[src/rtl/ula_arbiter_if.sv]
// Bundle of the request, ULA and response signals around ula_arbiter.
// slave = arbiter view; master = client/ULA/environment view.
interface ula_arbiter_if;
    logic [1:0]  req_valid;
    logic [1:0]  req_ready;
    logic [7:0]  req_a0;
    logic [7:0]  req_b0;
    logic [3:0]  req_op0;
    logic [7:0]  req_a1;
    logic [7:0]  req_b1;
    logic [3:0]  req_op1;
    logic [7:0]  ula_a;
    logic [7:0]  ula_b;
    logic [3:0]  ula_sel;
    logic [15:0] ula_result;
    logic        ula_zero;
    logic        ula_sign;
    logic        rsp_valid;
    logic        rsp_ready;
    logic        rsp_id;
    logic [15:0] rsp_result;
    logic        rsp_zero;
    logic        rsp_sign;
    logic        rsp_err;
    logic        busy;

    modport slave (
        input  req_valid, req_a0, req_b0, req_op0, req_a1, req_b1, req_op1,
        input  ula_result, ula_zero, ula_sign, rsp_ready,
        output req_ready, ula_a, ula_b, ula_sel,
        output rsp_valid, rsp_id, rsp_result, rsp_zero, rsp_sign, rsp_err, busy
    );

    modport master (
        output req_valid, req_a0, req_b0, req_op0, req_a1, req_b1, req_op1,
        output ula_result, ula_zero, ula_sign, rsp_ready,
        input  req_ready, ula_a, ula_b, ula_sel,
        input  rsp_valid, rsp_id, rsp_result, rsp_zero, rsp_sign, rsp_err, busy
    );
endinterface

[src/rtl/ula_arbiter.sv]
// Round-robin arbiter sharing one combinational ULA between two requesters,
// one transaction in flight, tagged response with valid/ready backpressure.
module ula_arbiter #(
    parameter int unsigned NUM_OPS = 3
) (
    input  logic          clk,
    input  logic          rst_n,
    ula_arbiter_if.slave  bus
);

    localparam logic [3:0] NUM_OPS_SEL = 4'(NUM_OPS);

    typedef enum logic [1:0] {
        IDLE  = 2'd0,
        ISSUE = 2'd1,
        RESP  = 2'd2
    } state_e;

    state_e      state_q, state_d;
    logic        last_grant_q, last_grant_d;
    logic        id_q, id_d;
    logic [7:0]  ula_a_q, ula_a_d;
    logic [7:0]  ula_b_q, ula_b_d;
    logic [3:0]  ula_sel_q, ula_sel_d;
    logic        rsp_valid_q, rsp_valid_d;
    logic        rsp_id_q, rsp_id_d;
    logic [15:0] rsp_result_q, rsp_result_d;
    logic        rsp_zero_q, rsp_zero_d;
    logic        rsp_sign_q, rsp_sign_d;
    logic        rsp_err_q, rsp_err_d;

    logic        any_valid;
    logic        grant;
    logic [1:0]  req_ready_c;
    logic        handshake;
    logic        sel_illegal;

    // Requester 1 wins alone or on a tie when requester 0 was granted last.
    assign any_valid   = |bus.req_valid;
    assign grant       = (&bus.req_valid) ? ~last_grant_q : bus.req_valid[1];
    assign handshake   = |(bus.req_valid & req_ready_c);
    assign sel_illegal = (ula_sel_q >= NUM_OPS_SEL);

    always_ff @(posedge clk) begin
        if (!rst_n) begin
            state_q      <= IDLE;
            last_grant_q <= 1'b1;
            id_q         <= 1'b0;
            ula_a_q      <= '0;
            ula_b_q      <= '0;
            ula_sel_q    <= '0;
            rsp_valid_q  <= 1'b0;
            rsp_id_q     <= 1'b0;
            rsp_result_q <= '0;
            rsp_zero_q   <= 1'b0;
            rsp_sign_q   <= 1'b0;
            rsp_err_q    <= 1'b0;
        end else begin
            state_q      <= state_d;
            last_grant_q <= last_grant_d;
            id_q         <= id_d;
            ula_a_q      <= ula_a_d;
            ula_b_q      <= ula_b_d;
            ula_sel_q    <= ula_sel_d;
            rsp_valid_q  <= rsp_valid_d;
            rsp_id_q     <= rsp_id_d;
            rsp_result_q <= rsp_result_d;
            rsp_zero_q   <= rsp_zero_d;
            rsp_sign_q   <= rsp_sign_d;
            rsp_err_q    <= rsp_err_d;
        end
    end

    always_comb begin
        state_d      = state_q;
        last_grant_d = last_grant_q;
        id_d         = id_q;
        ula_a_d      = ula_a_q;
        ula_b_d      = ula_b_q;
        ula_sel_d    = ula_sel_q;
        rsp_valid_d  = rsp_valid_q;
        rsp_id_d     = rsp_id_q;
        rsp_result_d = rsp_result_q;
        rsp_zero_d   = rsp_zero_q;
        rsp_sign_d   = rsp_sign_q;
        rsp_err_d    = rsp_err_q;

        case (state_q)
            IDLE: begin
                if (handshake) begin
                    ula_a_d      = grant ? bus.req_a1  : bus.req_a0;
                    ula_b_d      = grant ? bus.req_b1  : bus.req_b0;
                    ula_sel_d    = grant ? bus.req_op1 : bus.req_op0;
                    id_d         = grant;
                    last_grant_d = grant;
                    state_d      = ISSUE;
                end
            end
            ISSUE: begin
                rsp_valid_d  = 1'b1;
                rsp_id_d     = id_q;
                rsp_err_d    = sel_illegal;
                rsp_result_d = sel_illegal ? '0   : bus.ula_result;
                rsp_zero_d   = sel_illegal ? 1'b0 : bus.ula_zero;
                rsp_sign_d   = sel_illegal ? 1'b0 : bus.ula_sign;
                state_d      = RESP;
            end
            RESP: begin
                if (bus.rsp_ready) begin
                    rsp_valid_d = 1'b0;
                    state_d     = IDLE;
                end
            end
            default: state_d = IDLE;
        endcase
    end

    always_comb begin
        req_ready_c = '0;
        if (state_q == IDLE && any_valid) begin
            req_ready_c[grant] = 1'b1;
        end
        bus.req_ready  = req_ready_c;
        bus.busy       = (state_q == ISSUE) || (state_q == RESP);
        bus.ula_a      = ula_a_q;
        bus.ula_b      = ula_b_q;
        bus.ula_sel    = ula_sel_q;
        bus.rsp_valid  = rsp_valid_q;
        bus.rsp_id     = rsp_id_q;
        bus.rsp_result = rsp_result_q;
        bus.rsp_zero   = rsp_zero_q;
        bus.rsp_sign   = rsp_sign_q;
        bus.rsp_err    = rsp_err_q;
    end

endmodule
[src/flat_wrapper.sv]
// flat-port wrapper written by rule: the top's interface ports become plain ports
module ula_arbiter_flat 
#(
    parameter int unsigned NUM_OPS = 3
)
  (clk, rst_n, bus_req_valid, bus_req_a0, bus_req_b0, bus_req_op0, bus_req_a1, bus_req_b1, bus_req_op1, bus_ula_result, bus_ula_zero, bus_ula_sign, bus_rsp_ready, bus_req_ready, bus_ula_a, bus_ula_b, bus_ula_sel, bus_rsp_valid, bus_rsp_id, bus_rsp_result, bus_rsp_zero, bus_rsp_sign, bus_rsp_err, bus_busy);
  ula_arbiter_if bus_i ();
  input  logic clk;
  input  logic rst_n;
  input wire logic [$bits(bus_i.req_valid)-1:0] bus_req_valid;
  input wire logic [$bits(bus_i.req_a0)-1:0] bus_req_a0;
  input wire logic [$bits(bus_i.req_b0)-1:0] bus_req_b0;
  input wire logic [$bits(bus_i.req_op0)-1:0] bus_req_op0;
  input wire logic [$bits(bus_i.req_a1)-1:0] bus_req_a1;
  input wire logic [$bits(bus_i.req_b1)-1:0] bus_req_b1;
  input wire logic [$bits(bus_i.req_op1)-1:0] bus_req_op1;
  input wire logic [$bits(bus_i.ula_result)-1:0] bus_ula_result;
  input wire logic [$bits(bus_i.ula_zero)-1:0] bus_ula_zero;
  input wire logic [$bits(bus_i.ula_sign)-1:0] bus_ula_sign;
  input wire logic [$bits(bus_i.rsp_ready)-1:0] bus_rsp_ready;
  output wire logic [$bits(bus_i.req_ready)-1:0] bus_req_ready;
  output wire logic [$bits(bus_i.ula_a)-1:0] bus_ula_a;
  output wire logic [$bits(bus_i.ula_b)-1:0] bus_ula_b;
  output wire logic [$bits(bus_i.ula_sel)-1:0] bus_ula_sel;
  output wire logic [$bits(bus_i.rsp_valid)-1:0] bus_rsp_valid;
  output wire logic [$bits(bus_i.rsp_id)-1:0] bus_rsp_id;
  output wire logic [$bits(bus_i.rsp_result)-1:0] bus_rsp_result;
  output wire logic [$bits(bus_i.rsp_zero)-1:0] bus_rsp_zero;
  output wire logic [$bits(bus_i.rsp_sign)-1:0] bus_rsp_sign;
  output wire logic [$bits(bus_i.rsp_err)-1:0] bus_rsp_err;
  output wire logic [$bits(bus_i.busy)-1:0] bus_busy;
  assign bus_i.req_valid = bus_req_valid;
  assign bus_i.req_a0 = bus_req_a0;
  assign bus_i.req_b0 = bus_req_b0;
  assign bus_i.req_op0 = bus_req_op0;
  assign bus_i.req_a1 = bus_req_a1;
  assign bus_i.req_b1 = bus_req_b1;
  assign bus_i.req_op1 = bus_req_op1;
  assign bus_i.ula_result = bus_ula_result;
  assign bus_i.ula_zero = bus_ula_zero;
  assign bus_i.ula_sign = bus_ula_sign;
  assign bus_i.rsp_ready = bus_rsp_ready;
  assign bus_req_ready = bus_i.req_ready;
  assign bus_ula_a = bus_i.ula_a;
  assign bus_ula_b = bus_i.ula_b;
  assign bus_ula_sel = bus_i.ula_sel;
  assign bus_rsp_valid = bus_i.rsp_valid;
  assign bus_rsp_id = bus_i.rsp_id;
  assign bus_rsp_result = bus_i.rsp_result;
  assign bus_rsp_zero = bus_i.rsp_zero;
  assign bus_rsp_sign = bus_i.rsp_sign;
  assign bus_rsp_err = bus_i.rsp_err;
  assign bus_busy = bus_i.busy;
  ula_arbiter #(.NUM_OPS(NUM_OPS)) u_core (.clk(clk), .rst_n(rst_n), .bus(bus_i));
endmodule
[config.mk]
export PLATFORM = ihp-sg13g2
export DESIGN_NAME = ula_arbiter_flat
export DESIGN_NICKNAME = d
export VERILOG_FILES = /design/src/rtl/ula_arbiter_if.sv /design/src/rtl/ula_arbiter.sv /design/src/flat_wrapper.sv
export SDC_FILE = /design/constraint.sdc
export NUM_CORES = 1
export LEC_CHECK = 0
export ABC_AREA = 1
export BUFFER_PORTS_ARGS = -buffer_cell sg13g2_buf_1
export CAP_MARGIN = 15
export CORE_UTILIZATION = 35
export CTS_CLUSTER_DIAMETER = 50
export DETAILED_ROUTE_END_ITERATION = 10
export GPL_TIMING_DRIVEN = 0
export PLACE_DENSITY = 0.68
export SYNTH_ARGS = -nofsm -noshare
export SYNTH_HDL_FRONTEND = slang
export SYNTH_SLANG_ARGS = --single-unit
[constraint.sdc]
create_clock -name clk -period 2.77 [get_ports clk]
set_clock_uncertainty 0.2 [all_clocks]
set_input_delay 0.277 -clock clk [delete_from_list [all_inputs] [get_ports clk]]
set_output_delay 0.277 -clock clk [all_outputs]
set_load 0.005 [all_outputs]
# After elaboration in Yosys (flattened, before gate mapping)
# Index checks and enable logic that the tools add are counted.
# W data, S select, Z words.
[totals]
regBits = 45
wordCells = 47
[classes]
magnitude_cmp = 3
n_eq_ne = 4
muxes = 15
n_bitwise = 2
reduce_logical = 11
[ops]
columns = ["cell", "count"]
rows = [
  ["$mux W16", 1],
  ["$mux W8", 2],
  ["$reduce_and A2 Y1", 4],
  ["$mux W2", 3],
  ["$pmux W2 S3", 1],
  ["$mux W1", 5],
  ["$ge A4 B2 Y1 const B", 1],
  ["$mux W4", 1],
  ["$reduce_or A2 Y1", 2],
  ["$and A2 B2 Y2", 1],
  ["$eq A2 B1 Y1 const B", 1],
  ["$eq A2 B2 Y1 const B", 1],
  ["$logic_and A1 B1 Y1", 2],
  ["$logic_not A2 Y1", 1],
  ["$lt A1 B2 Y1 const B", 1],
  ["$ne A2 B1 Y1 const B", 1],
  ["$ne A2 B2 Y1 const B", 1],
  ["$pmux W1 S2", 1],
  ["$reduce_bool A2 Y1", 1],
  ["$demux W1 S1", 1],
  ["$ge A1 B1 Y1 const B", 1],
  ["$logic_or A1 B1 Y1", 1],
  ["$not A1 Y1", 1],
]

# Logic depth before layout (Yosys ltp)
# Gate-level depths: netlist of the first run.
[depth]
word_depth = 11
depth_mapped = 7
mapped_depth_nobuf = 6

# Worst setup path after synthesis of the first run
# Ideal clock, no wire load.
[synth_path]
kind = "input to output"
from = "input bus_req_valid[0]"
to = "output bus_req_ready[1]"
t_arrival_ns = 0.726
required_ns = 2.293
setup_slack_ns = 1.567
cell_stages = 6
path_buffers = 1
path_cell_list = "nand2_1 nand2_2 inv_2 buf_4 nand2_1 inv_1"
[synth_via]
elab_chain_cells = 7
[synth_lines]
columns = ["element", "line", "source"]
rows = [
  ["start: declaration", "flat_wrapper.sv:10", "input wire logic [$bits(bus_i.req_valid)-1:0] bus_req_valid;"],
  ["$reduce_and A2 Y1", "ula_arbiter.sv:40", "assign grant = (&bus.req_valid) ? ~last_grant_q : bus.req_valid[1];"],
  ["$mux W1", "ula_arbiter.sv:40", ""],
  ["$lt A1 B2 Y1 (implied by the code) or $ge A1 B1 Y1 (tied branches)", "ula_arbiter.sv:121", "req_ready_c[grant] = 1'b1;"],
  ["$logic_and A1 B1 Y1 (implied by the code)", "ula_arbiter.sv:121", ""],
  ["$mux W1 (implied by the code)", "ula_arbiter.sv:121", ""],
  ["$demux W1 S1", "ula_arbiter.sv:121", ""],
  ["$mux W2 (*)", "ula_arbiter.sv:120", "if (state_q == IDLE && any_valid) begin"],
  ["end: declaration", "flat_wrapper.sv:21", "output wire logic [$bits(bus_i.req_ready)-1:0] bus_req_ready;"],
]
# Every way passes the cells marked *; elsewhere a longest branch is shown, timed or not.

# Worst setup path in the final report of the first run
[layout_path]
from = "register u_core.state_q[1]"
to = "output bus_req_ready[0]"
[layout_via]
elab_chain_cells = 3
[layout_lines]
columns = ["element", "line", "source"]
rows = [
  ["start: declaration", "ula_arbiter.sv:19", "state_e state_q, state_d;"],
  ["start signal: assignment", "ula_arbiter.sv:59", "state_q <= state_d;"],
  ["$logic_not A2 Y1", "ula_arbiter.sv:120", ""],
  ["$logic_and A1 B1 Y1", "ula_arbiter.sv:120", ""],
  ["$mux W2", "ula_arbiter.sv:120", ""],
]
# No other way between the ends.

==> results of run 1 <==
## power breakdown
group / switching, mW / internal (mW) / total, mW
registers: 0.0246 / 0.973 / 0.998
logic: 0.142 / 0.108 / 0.250
clock network: 0.143 / 0.123 / 0.266
## final timing paths
| path | to | slack [ns] | start | depth (start not counted) |
|---|---|---|---|---|
| setup / recovery | bus_req_ready[0] | 1.10 | u_core.state_q[1] | 7 |
| hold / removal | u_core.bus.ula_sel[1] | 0.03 | rst_n | 3 |
| setup reg to reg | u_core.bus.rsp_result[15] | 1.28 | u_core.state_q[0] | 9 |
| hold reg to reg | u_core.bus.rsp_id | 0.10 | u_core.id_q | 2 |
## sequential cells by signal (all words and copies together), names as in the netlist, 2 cells and up
signal	cells
u_core.bus.rsp_result	16
u_core.bus.ula_a	8
u_core.bus.ula_b	8
u_core.bus.ula_sel	4
u_core.state_q	2
## through the flow
step           hold WS [ns]  area, µm²  instances
2_1_floorplan       0.06550       4164        279
3_3_place_gp        0.07718       4926        384
5_1_grt             0.01021       5189        412
6_report            0.02887       5189        412
4_1_cts             0.01495       5189        412
3_5_place_dp        0.08131       5042        400
## per-layer routing
layer | global-route usage, % | up-vias | wire length [µm]
Metal1 | - | 1122 | -
Metal2 | 18.70 | 901 | 5467
Metal3 | 9.418 | 40 | 3711
Metal4 | 0 | 2 | 170
Metal5 | 0 | - | 3
## placed cells by master (no fill, tap or decap)
cell type and count:
nor2_1 38, xor2_1 1, and2_1 1, buf_8 1
nor3_1 15, inv_1 7, inv_2 3, buf_1 125
nand2_1 27, nand3_1 7, nor2_2 2, dfrbpq_1 45
nand2_2 1, nor2b_1 30, o21ai_1 18, buf_2 9
a22oi_1 18, a21oi_1 9, buf_4 10, tiehi 45
## kinds of logic (layout without fill, tap and decap cells)
kind of cell,Yosys count,in the layout,synth area share (%)
AO/OA/AOI/OAI,45,45,11.45
XOR/XNOR,1,1,0.3776
buffers and inverters,22,155,5.003
flip-flops,45,45,57.35
other,1,45,0.1888
AND/OR/NAND/NOR,121,121,25.63
## critical path, delay by kind of cell, from the launching register on
family	cells	cell delay [ns]
AO/OA/AOI/OAI	1	0.06
buffers and inverters	4	0.48
flip-flops	1	0.22
AND/OR/NAND/NOR	2	0.19
## layout make-up
| cell class | count | area [µm²] | share of cell area [%] |
|---|---|---|---|
| Inverter | 7 | 43.55 | 0.8392 |
| Multi-Input combinational cell | 167 | 1441 | 27.76 |
| Sequential cell | 45 | 2205 | 42.48 |
| Buffer | 15 | 148.8 | 2.867 |
| Timing Repair Buffer | 121 | 878.2 | 16.92 |
| Tie cell | 45 | 326.6 | 6.294 |
| Clock buffer | 9 | 130.6 | 2.517 |
| Clock inverter | 3 | 16.33 | 0.3147 |
==> impl_metrics.py, run 1 <==
metrics = {
    "critical_path": {
        "worstSetupPathType": "register to output port",
        "cp-start-kind": "register",
        "slowest_stage": "dfrbpq_1",
        "cp.arrival_ns": 1.19,
        "critical_path.most_common_cell": "buf_1",
        "cp.required_ns": 2.29,
        "slowest_delay_ns": 0.22,
        "crit_chain": "nor2_1 > o21ai_1 > buf_2 > buf_1 > buf_1 > nor2_1 > buf_1",
        "crit_path_max_fanout": 8,
        "cp-end-kind": "output port",
    },
    "clocking": {
        "cts_tree": "built",
        "clk_latency_ns": 0.22,
        "clockRootBuffer": "buf_4",
        "clockBufferDepth": 2,
        "cts_max_level": 3,
        "numCtsBuffers": 9,
        "cts.clk_slew.worst_paths_ns": 0.04,
        "cts-resized-gates": 0,
        "postCtsHoldBufs": 0,
        "cts_setup_buffers": 0,
        "cts_num_sinks": 45,
    },
    "die": {
        "row_count": 27,
        "start_util_pct": 36.17,
        "die_y_um": 139.8,
        "core_um2": 10630,
        "taps": 0,
        "dieWidth_um": 139.8,
        "dieArea_um2": 19550,
        "pin_count": 107,
    },
    "layout": {
        "drive_gt1_share_pct": 6.311,
        "finalNetCount": 474,
        "n_antenna_cell": 0,
        "area_delta_synth_final_pct": 34.97,
        "fill_cells": 664,
        "post-route-util_pct": 48.81,
    },
    "route": {
        "num_vias": 2065,
        "wire_per_inst_um": 22.70,
        "drtPass1Iterations": 4,
        "drt_iter0_drc": 91,
        "drc": 0,
        "viasPerCell": 5.012,
        "ant_nets": 0,
        "wirelength_um": 9352,
    },
    "job": {
        "max_cap_violations": 0,
    },
    "logic_synthesis": {
        "syn-cell-area_um2": 3845,
        "yosysMostFrequentCell": "dfrbpq_1",
        "ys_top_cells_by_count": "dfrbpq_1 (45), nor2_1 (38), nor2b_1 (30)",
        "yosysUniqueCellTypes": 20,
        "postSynthAreaPerCell_um2": 16.36,
        "synth-seq-cells": 45,
        "yosysWarnings": 1,
        "syn_inst": 235,
        "post-synth-top-area-cell": "dfrbpq_1",
        "synth_flop_cell": "dfrbpq_1",
        "synth_top_area_share_pct": 57.35,
        "synth-seq-area-share_pct": 57.35,
        "synthTopCellsByArea": "dfrbpq_1 (57%), nor2_1 (7.2%), nor2b_1 (7.1%), nand2_1 (5.1%), a22oi_1 (5.1%)",
    },
    "grt": {
        "grt_max_degree": 9,
        "grt_pass1_wl_um": 14320,
        "grt-ovfl-total": 0,
        "grt_pass1_vias": 2131,
        "groute.usage.overall_pct": 6.740,
        "antenna_found_initial": 0,
    },
    "placement": {
        "dp_slack_ns": 1.171,
        "dpl.hpwl_um": 7858,
        "routabilityCongestion": 0.5283,
        "portBuffers": 105,
    },
    "sta": {
        "rsz0062_at_grt": "false",
        "finalHoldViolCount": 0,
        "fin_crit_ns": 1.667,
        "fmax_mhz": 599.7,
        "fanout_violations": 0,
        "maxSlewViolCount": 0,
        "fin_setup_tns_ns": 0,
        "fin_ws_ns": 1.103,
        "fin_crit_sh_pct": 60.20,
        "setup_violations": 0,
        "slew_headroom_pct": 92.10,
        "worst_pin_slew_ns": 0.1981,
    },
    "run_status": {
        "status": "finished, final reports clean",
    },
    "min_path": {
        "hp-class": "primary input to register",
    },
    "power": {
        "finalPower_mw": 1.514,
        "power_density_nw_per_um2": 291.7,
        "leakage_nw": 355.2,
        "peakVddDrop_mv": 4.107,
    },
}
(Power assumes the default switching activity.)
==> run 2: changes to the inputs <==
--- a/config.mk
+++ b/config.mk
@@ -12,7 +12,7 @@
 export CTS_CLUSTER_DIAMETER = 50
 export DETAILED_ROUTE_END_ITERATION = 10
 export GPL_TIMING_DRIVEN = 0
-export PLACE_DENSITY = 0.68
+export PLACE_DENSITY = 0.71
 export SYNTH_ARGS = -nofsm -noshare
 export SYNTH_HDL_FRONTEND = slang
 export SYNTH_SLANG_ARGS = --single-unit
==> constraint.sdc (replaced) <==
create_clock -name clk -period 1.5 [get_ports clk]
set_clock_uncertainty 0.2 [all_clocks]
set_input_delay 0.15 -clock clk [delete_from_list [all_inputs] [get_ports clk]]
set_output_delay 0.15 -clock clk [all_outputs]
set_load 0.005 [all_outputs]
==> impl_metrics.py, run 2 (synthesis results as in run 1) <==
metrics = {
    "critical_path": {
        "slowest_delay_ns": 0.22,
        "critical_path_buf_inv_count": 4,
        "cp.arrival_ns": 1.04,
        "cp-start-kind": "register",
        "slowest_stage": "dfrbpq_2",
        "crit_path_max_fanout": 8,
        "cp.required_ns": 1.15,
        "cp-end-kind": "output port",
        "crit_chain": "nor2_2 > o21ai_1 > buf_2 > buf_1 > buf_4 > nor2_1 > buf_1",
        "crit_family": "buffers and inverters",
        "path_depth": 7,
        "critical_path.most_common_cell": "buf_1",
        "worstSetupPathType": "register to output port",
        "r2r_cells": 9,
    },
    "clocking": {
        "clk_latency_ns": 0.23,
        "cts_num_sinks": 45,
        "clockBufferDepth": 2,
        "cts.clk_slew.worst_paths_ns": 0.05,
        "cts_tree": "built",
        "cts_setup_buffers": 0,
        "clockRootBuffer": "buf_4",
        "cts_max_level": 3,
        "numCtsBuffers": 9,
    },
    "layout": {
        "post-route-util_pct": 55.71,
        "final_cells": 455,
        "final_common_cell": "buf_1",
        "drive_gt1_share_pct": 7.912,
        "finalNetCount": 517,
        "largest_reg_flops": 16,
        "layout_common_cells": "buf_1 (119), tiehi (45), dlygate4sd3_1 (43), dfrbpq_1 (43), nor2_1 (37)",
        "n_antenna_cell": 0,
        "area_delta_synth_final_pct": 54.03,
    },
    "sta": {
        "finalHoldViolCount": 0,
        "fin_crit_ns": 1.391,
        "whs_ns": 0.007288,
        "fanout_violations": 0,
        "fmax_mhz": 718.7,
        "worst_pin_slew_ns": 0.1870,
        "fin_setup_tns_ns": 0,
        "slew_headroom_pct": 92.54,
        "setup_violations": 0,
        "fin_crit_sh_pct": 92.76,
        "maxSlewViolCount": 0,
    },
    "die": {
        "dieArea_um2": 19550,
        "die_y_um": 139.8,
        "taps": 0,
        "dieWidth_um": 139.8,
        "row_count": 27,
        "pin_count": 107,
        "start_util_pct": 36.17,
        "core_um2": 10630,
    },
    "power": {
        "seq_power_share_pct": 64.0,
        "internal_power_mw": 2.293,
        "p_switching_uw": 593.4,
        "power_frac_comb_pct": 18.8,
        "switching_share_pct": 20.55,
        "leakage_nw": 323.2,
        "peakVddDrop_mv": 6.372,
        "pwr-share-clk_pct": 17.2,
        "power_density_nw_per_um2": 487.5,
    },
    "route": {
        "viasPerCell": 4.912,
        "wire_per_inst_um": 22.68,
        "ant_nets": 0,
        "drc": 0,
        "drtPass1Iterations": 4,
        "wirelength_um": 10320,
        "num_vias": 2235,
        "drt_iter0_drc": 140,
    },
    "min_path": {
        "hp-class": "primary input to register",
        "hold_path_depth": 4,
    },
    "grt": {
        "grt_max_degree": 9,
        "grt_pass1_wl_um": 15650,
        "groute.usage.overall_pct": 7.324,
        "grt_pass1_vias": 2339,
        "antenna_found_initial": 0,
        "grt-ovfl-total": 0,
    },
    "placement": {
        "dpl.hpwl_um": 7812,
        "dp.cells": 400,
        "portBuffers": 105,
        "routabilityCongestion": 0.5274,
    },
    "job": {
        "max_cap_violations": 0,
    },
    "run_status": {
        "status": "finished, final reports clean",
    },
}
## run 2: cell types whose count changed in the layout (fill, tap and decap cells not counted), sizes merged
cell | before | now
dlygate4sd3 | 0 | 43
## run 2: power by group through the flow
stage	Sequential, mW	Combinational [mW]	Clock [mW]
after floorplan	1.86	0.256	0
after global placement	1.86	0.440	0
after detailed placement	1.86	0.467	0
after CTS	1.84	0.534	0.516
after global routing	1.86	0.611	0.561
final	1.85	0.543	0.498
## run 2: worst reg2reg max path: stages (launching register included)
cell,delay [ns]
dfrbpq_2,0.21
inv_2,0.04
nor2_2,0.10
inv_2,0.05
nor2_2,0.08
buf_2,0.15
buf_8,0.10
buf_2,0.12
a22oi_1,0.08
nor2_1,0.07
## run 2: worst paths after layout
kind / from / end / slack, ns
max: u_core.state_q[1] / bus_req_ready[0] / 0.11
min: bus_req_op0[1] / u_core.bus.ula_sel[1] / 0.007
max reg2reg: u_core.state_q[0] / u_core.bus.rsp_result[11] / 0.16
min reg2reg: u_core.id_q / u_core.bus.rsp_id / 0.09
## run 2: cell type report
| type | instances | area, µm² |
|---|---|---|
| flip-flops and latches | 45 | 2208 |
| tie cells | 45 | 326.6 |
| inverters | 7 | 47.17 |
| clock buffers | 9 | 130.6 |
| repair buffers | 164 | 1597 |
| fillers | 622 | 4708 |
| multi-input cells | 167 | 1448 |
| plain buffers | 15 | 148.8 |
| clock inverters | 3 | 16.33 |
## run 2: routing by layer
layer,part of all wire [%],wire length (µm),track usage (%)
Metal3,37,3868,9.743
Metal2,59,6098,20.68
Metal5,0,0,0
Metal4,3.4,351,0.2862
## run 2: per-stage QoR
step / setup slack, ns / cell area, µm² / power (mW)
after floorplan: 0.4542 / 4164 / 2.118
after global placement: 0.2452 / 4926 / 2.301
after detailed placement: 0.01295 / 5042 / 2.331
after CTS: 0.01077 / 5835 / 2.894
after global routing: -0.02077 / 5922 / 3.027
final: 0.1087 / 5922 / 2.887
## run 2: what timing repair did
| action | 4_1_cts | 5_1_grt |
|---|---|---|
| endpoints found under the setup margin | 2 | 8 |
| hold buffers | 39 | 4 |
| endpoints found under the hold margin | 37 | 4 |
| gates resized for setup | 4 | 8 |
==> run 3: changes to the inputs <==
--- a/config.mk
+++ b/config.mk
@@ -8,11 +8,13 @@
 export ABC_AREA = 1
 export BUFFER_PORTS_ARGS = -buffer_cell sg13g2_buf_1
 export CAP_MARGIN = 15
-export CORE_UTILIZATION = 35
+export CELL_PAD_IN_SITES_DETAIL_PLACEMENT = 0
+export CELL_PAD_IN_SITES_GLOBAL_PLACEMENT = 1
+export CORE_UTILIZATION = 33
 export CTS_CLUSTER_DIAMETER = 50
 export DETAILED_ROUTE_END_ITERATION = 10
 export GPL_TIMING_DRIVEN = 0
-export PLACE_DENSITY = 0.71
+export PLACE_DENSITY = 0.84
 export SYNTH_ARGS = -nofsm -noshare
 export SYNTH_HDL_FRONTEND = slang
 export SYNTH_SLANG_ARGS = --single-unit
==> impl_metrics.py, run 3 (synthesis results as in run 1) <==
metrics = {
    "route": {
        "ant_nets": 0,
        "wire_per_inst_um": 22.59,
        "drt_iter0_drc": 87,
        "num_vias": 2183,
        "route.metal3.wl_um": 3767,
        "drc": 0,
        "viasPerCell": 4.895,
        "wirelength_um": 10080,
        "metal4_length_um": 176,
        "drtPass1Iterations": 4,
        "wl_metal2_um": 6125,
    },
    "layout": {
        "fill_cells": 692,
        "largest_reg_flops": 16,
        "finalNetCount": 508,
        "area_delta_synth_final_pct": 50.07,
        "post-route-util_pct": 50.70,
        "final_common_cell": "buf_1",
        "drive_gt1_share_pct": 7.848,
        "n_antenna_cell": 0,
        "layout_common_cells": "buf_1 (120), tiehi (45), dfrbpq_1 (43)",
    },
    "power": {
        "power_density_nw_per_um2": 497.8,
        "pwr-share-clk_pct": 17.3,
        "leakage_nw": 377.9,
        "seq_power_share_pct": 64.3,
        "finalPower_mw": 2.872,
        "peakVddDrop_mv": 5.591,
        "internal_power_mw": 2.280,
        "p_switching_uw": 592.0,
        "switching_share_pct": 20.61,
        "power_frac_comb_pct": 18.4,
    },
    "clocking": {
        "cts_setup_buffers": 0,
        "clk_latency_ns": 0.23,
        "cts_num_sinks": 45,
        "clockRootBuffer": "buf_4",
        "cts_tree": "built",
        "cts_max_level": 3,
        "cts.clk_slew.worst_paths_ns": 0.05,
        "numCtsBuffers": 9,
        "clockBufferDepth": 2,
    },
    "critical_path": {
        "slowest_delay_ns": 0.22,
        "critical_path.most_common_cell": "buf_2",
        "cp.arrival_ns": 1.04,
        "r2r_cells": 9,
        "cp-start-kind": "register",
        "r2r_start": "u_core.state_q[0]",
        "rrSetupSlack_ns": 0.16,
        "cp.required_ns": 1.15,
        "slowest_stage": "dfrbpq_2",
        "worstSetupPathType": "register to output port",
        "cp-end-kind": "output port",
        "crit_chain": "nor2_2 > o21ai_1 > buf_2 > buf_1 > buf_4 > nor2_1 > buf_2",
        "critical_path_buf_inv_count": 4,
        "r2r_end": "u_core.bus.rsp_zero",
        "crit_family": "buffers and inverters",
        "crit_path_max_fanout": 8,
    },
    "min_path": {
        "hold_end": "u_core.bus.ula_a[0]",
        "hp-class": "primary input to register",
        "min_from": "bus_req_a0[0]",
        "hold_path_depth": 4,
    },
    "sta": {
        "finalHoldViolCount": 0,
        "worst_pin_slew_ns": 0.1969,
        "slew_headroom_pct": 92.15,
        "fmax_mhz": 721.3,
        "fin_ws_ns": 0.1137,
        "fin_setup_tns_ns": 0,
        "fin_crit_ns": 1.386,
        "setup_violations": 0,
        "fanout_violations": 0,
        "fin_crit_sh_pct": 92.42,
        "rsz0062_at_grt": "false",
        "maxSlewViolCount": 0,
    },
    "die": {
        "die_y_um": 142.9,
        "row_count": 28,
        "dieArea_um2": 20430,
        "taps": 0,
        "core_um2": 11380,
        "start_util_pct": 33.79,
        "dieWidth_um": 142.9,
        "pin_count": 107,
    },
    "grt": {
        "grt_pass1_wl_um": 15240,
        "grt-ovfl-total": 0,
        "grt_pass1_vias": 2294,
        "groute.usage.overall_pct": 6.692,
        "antenna_found_initial": 0,
        "grt_max_degree": 9,
    },
    "placement": {
        "dpl.hpwl_um": 7998,
        "portBuffers": 105,
        "routabilityCongestion": 0.5242,
        "dp_slack_ns": 0.05027,
    },
    "run_status": {
        "status": "finished, final reports clean",
    },
    "job": {
        "max_cap_violations": 0,
    },
}
[run 3: cell types whose count changed in the layout (fill, tap and decap cells not counted)]
cell,before,now
buf_1,119,120
buf_2,14,13
inv_2,2,3
dlygate4sd3_1,43,34
inv_4,1,0
[run 3: worst max path at each step]
stage	start	end	slack, ns	cells after the start
2_1_floorplan	u_core.state_q[0]	u_core.bus.rsp_result[10]	0.45	7
3_3_place_gp	bus_req_valid[1]	bus_req_ready[0]	0.23	6
3_5_place_dp	u_core.state_q[0]	u_core.bus.rsp_result[11]	0.05	9
4_1_cts	u_core.state_q[0]	u_core.bus.rsp_result[11]	0.02	9
5_1_grt	u_core.state_q[1]	bus_req_ready[0]	0.01	7
6_report	u_core.state_q[1]	bus_req_ready[0]	0.11	7
[run 3: through the flow]
| stage | cell area [µm²] | instances | hold WS, ns |
|---|---|---|---|
| floorplan | 4164 | 279 | 0.06550 |
| global placement | 4926 | 384 | 0.07993 |
| detailed placement | 5042 | 400 | 0.08278 |
| CTS | 5734 | 445 | 0.007172 |
| global route | 5770 | 446 | 0.01367 |
| finish | 5770 | 446 | 0.008846 |
[run 3: what timing repair did]
item | in CTS | in global routing
hold buffers | 33 | 1
hold endpoints to repair | 30 | 1
gates resized for setup | 2 | 8
endpoints found under the setup margin | 1 | 9
[run 3: layer usage]
layer / track usage (%) / vias up / part of all wire (%)
Metal3: 9.407 / 30 / 37
Metal5: 0 / - / 0.069
Metal2: 18.34 / 958 / 61
Metal4: 0.09122 / 2 / 1.7
Metal1: - / 1193 / -
[run 3: power by group through the flow]
| stage | Clock, mW | Sequential (mW) | Combinational (mW) |
|---|---|---|---|
| finish | 0.497 | 1.85 | 0.529 |
| global route | 0.558 | 1.86 | 0.595 |
| CTS | 0.513 | 1.85 | 0.526 |
| detailed placement | 0 | 1.87 | 0.468 |
| global placement | 0 | 1.86 | 0.442 |
| floorplan | 0 | 1.86 | 0.256 |
[run 3: worst reg2reg max path, delay by kind of cell, from the launching register on]
kind / cells / stage delay [ns]
AO/OA/AOI/OAI: 1 / 0.11
buffers and inverters: 6 / 0.57
flip-flops: 1 / 0.21
AND/OR/NAND/NOR: 2 / 0.14
[run 3: area by class of cell]
cell class	instances	area [µm²]	area share, %
Clock buffer	9	130.6	2.264
Sequential cell	45	2208	38.27
Clock inverter	3	16.33	0.2830
Tie cell	45	326.6	5.660
Buffer	15	148.8	2.579
Timing Repair Buffer	155	1448	25.09
Multi-Input combinational cell	167	1448	25.09
Inverter	7	43.55	0.7547
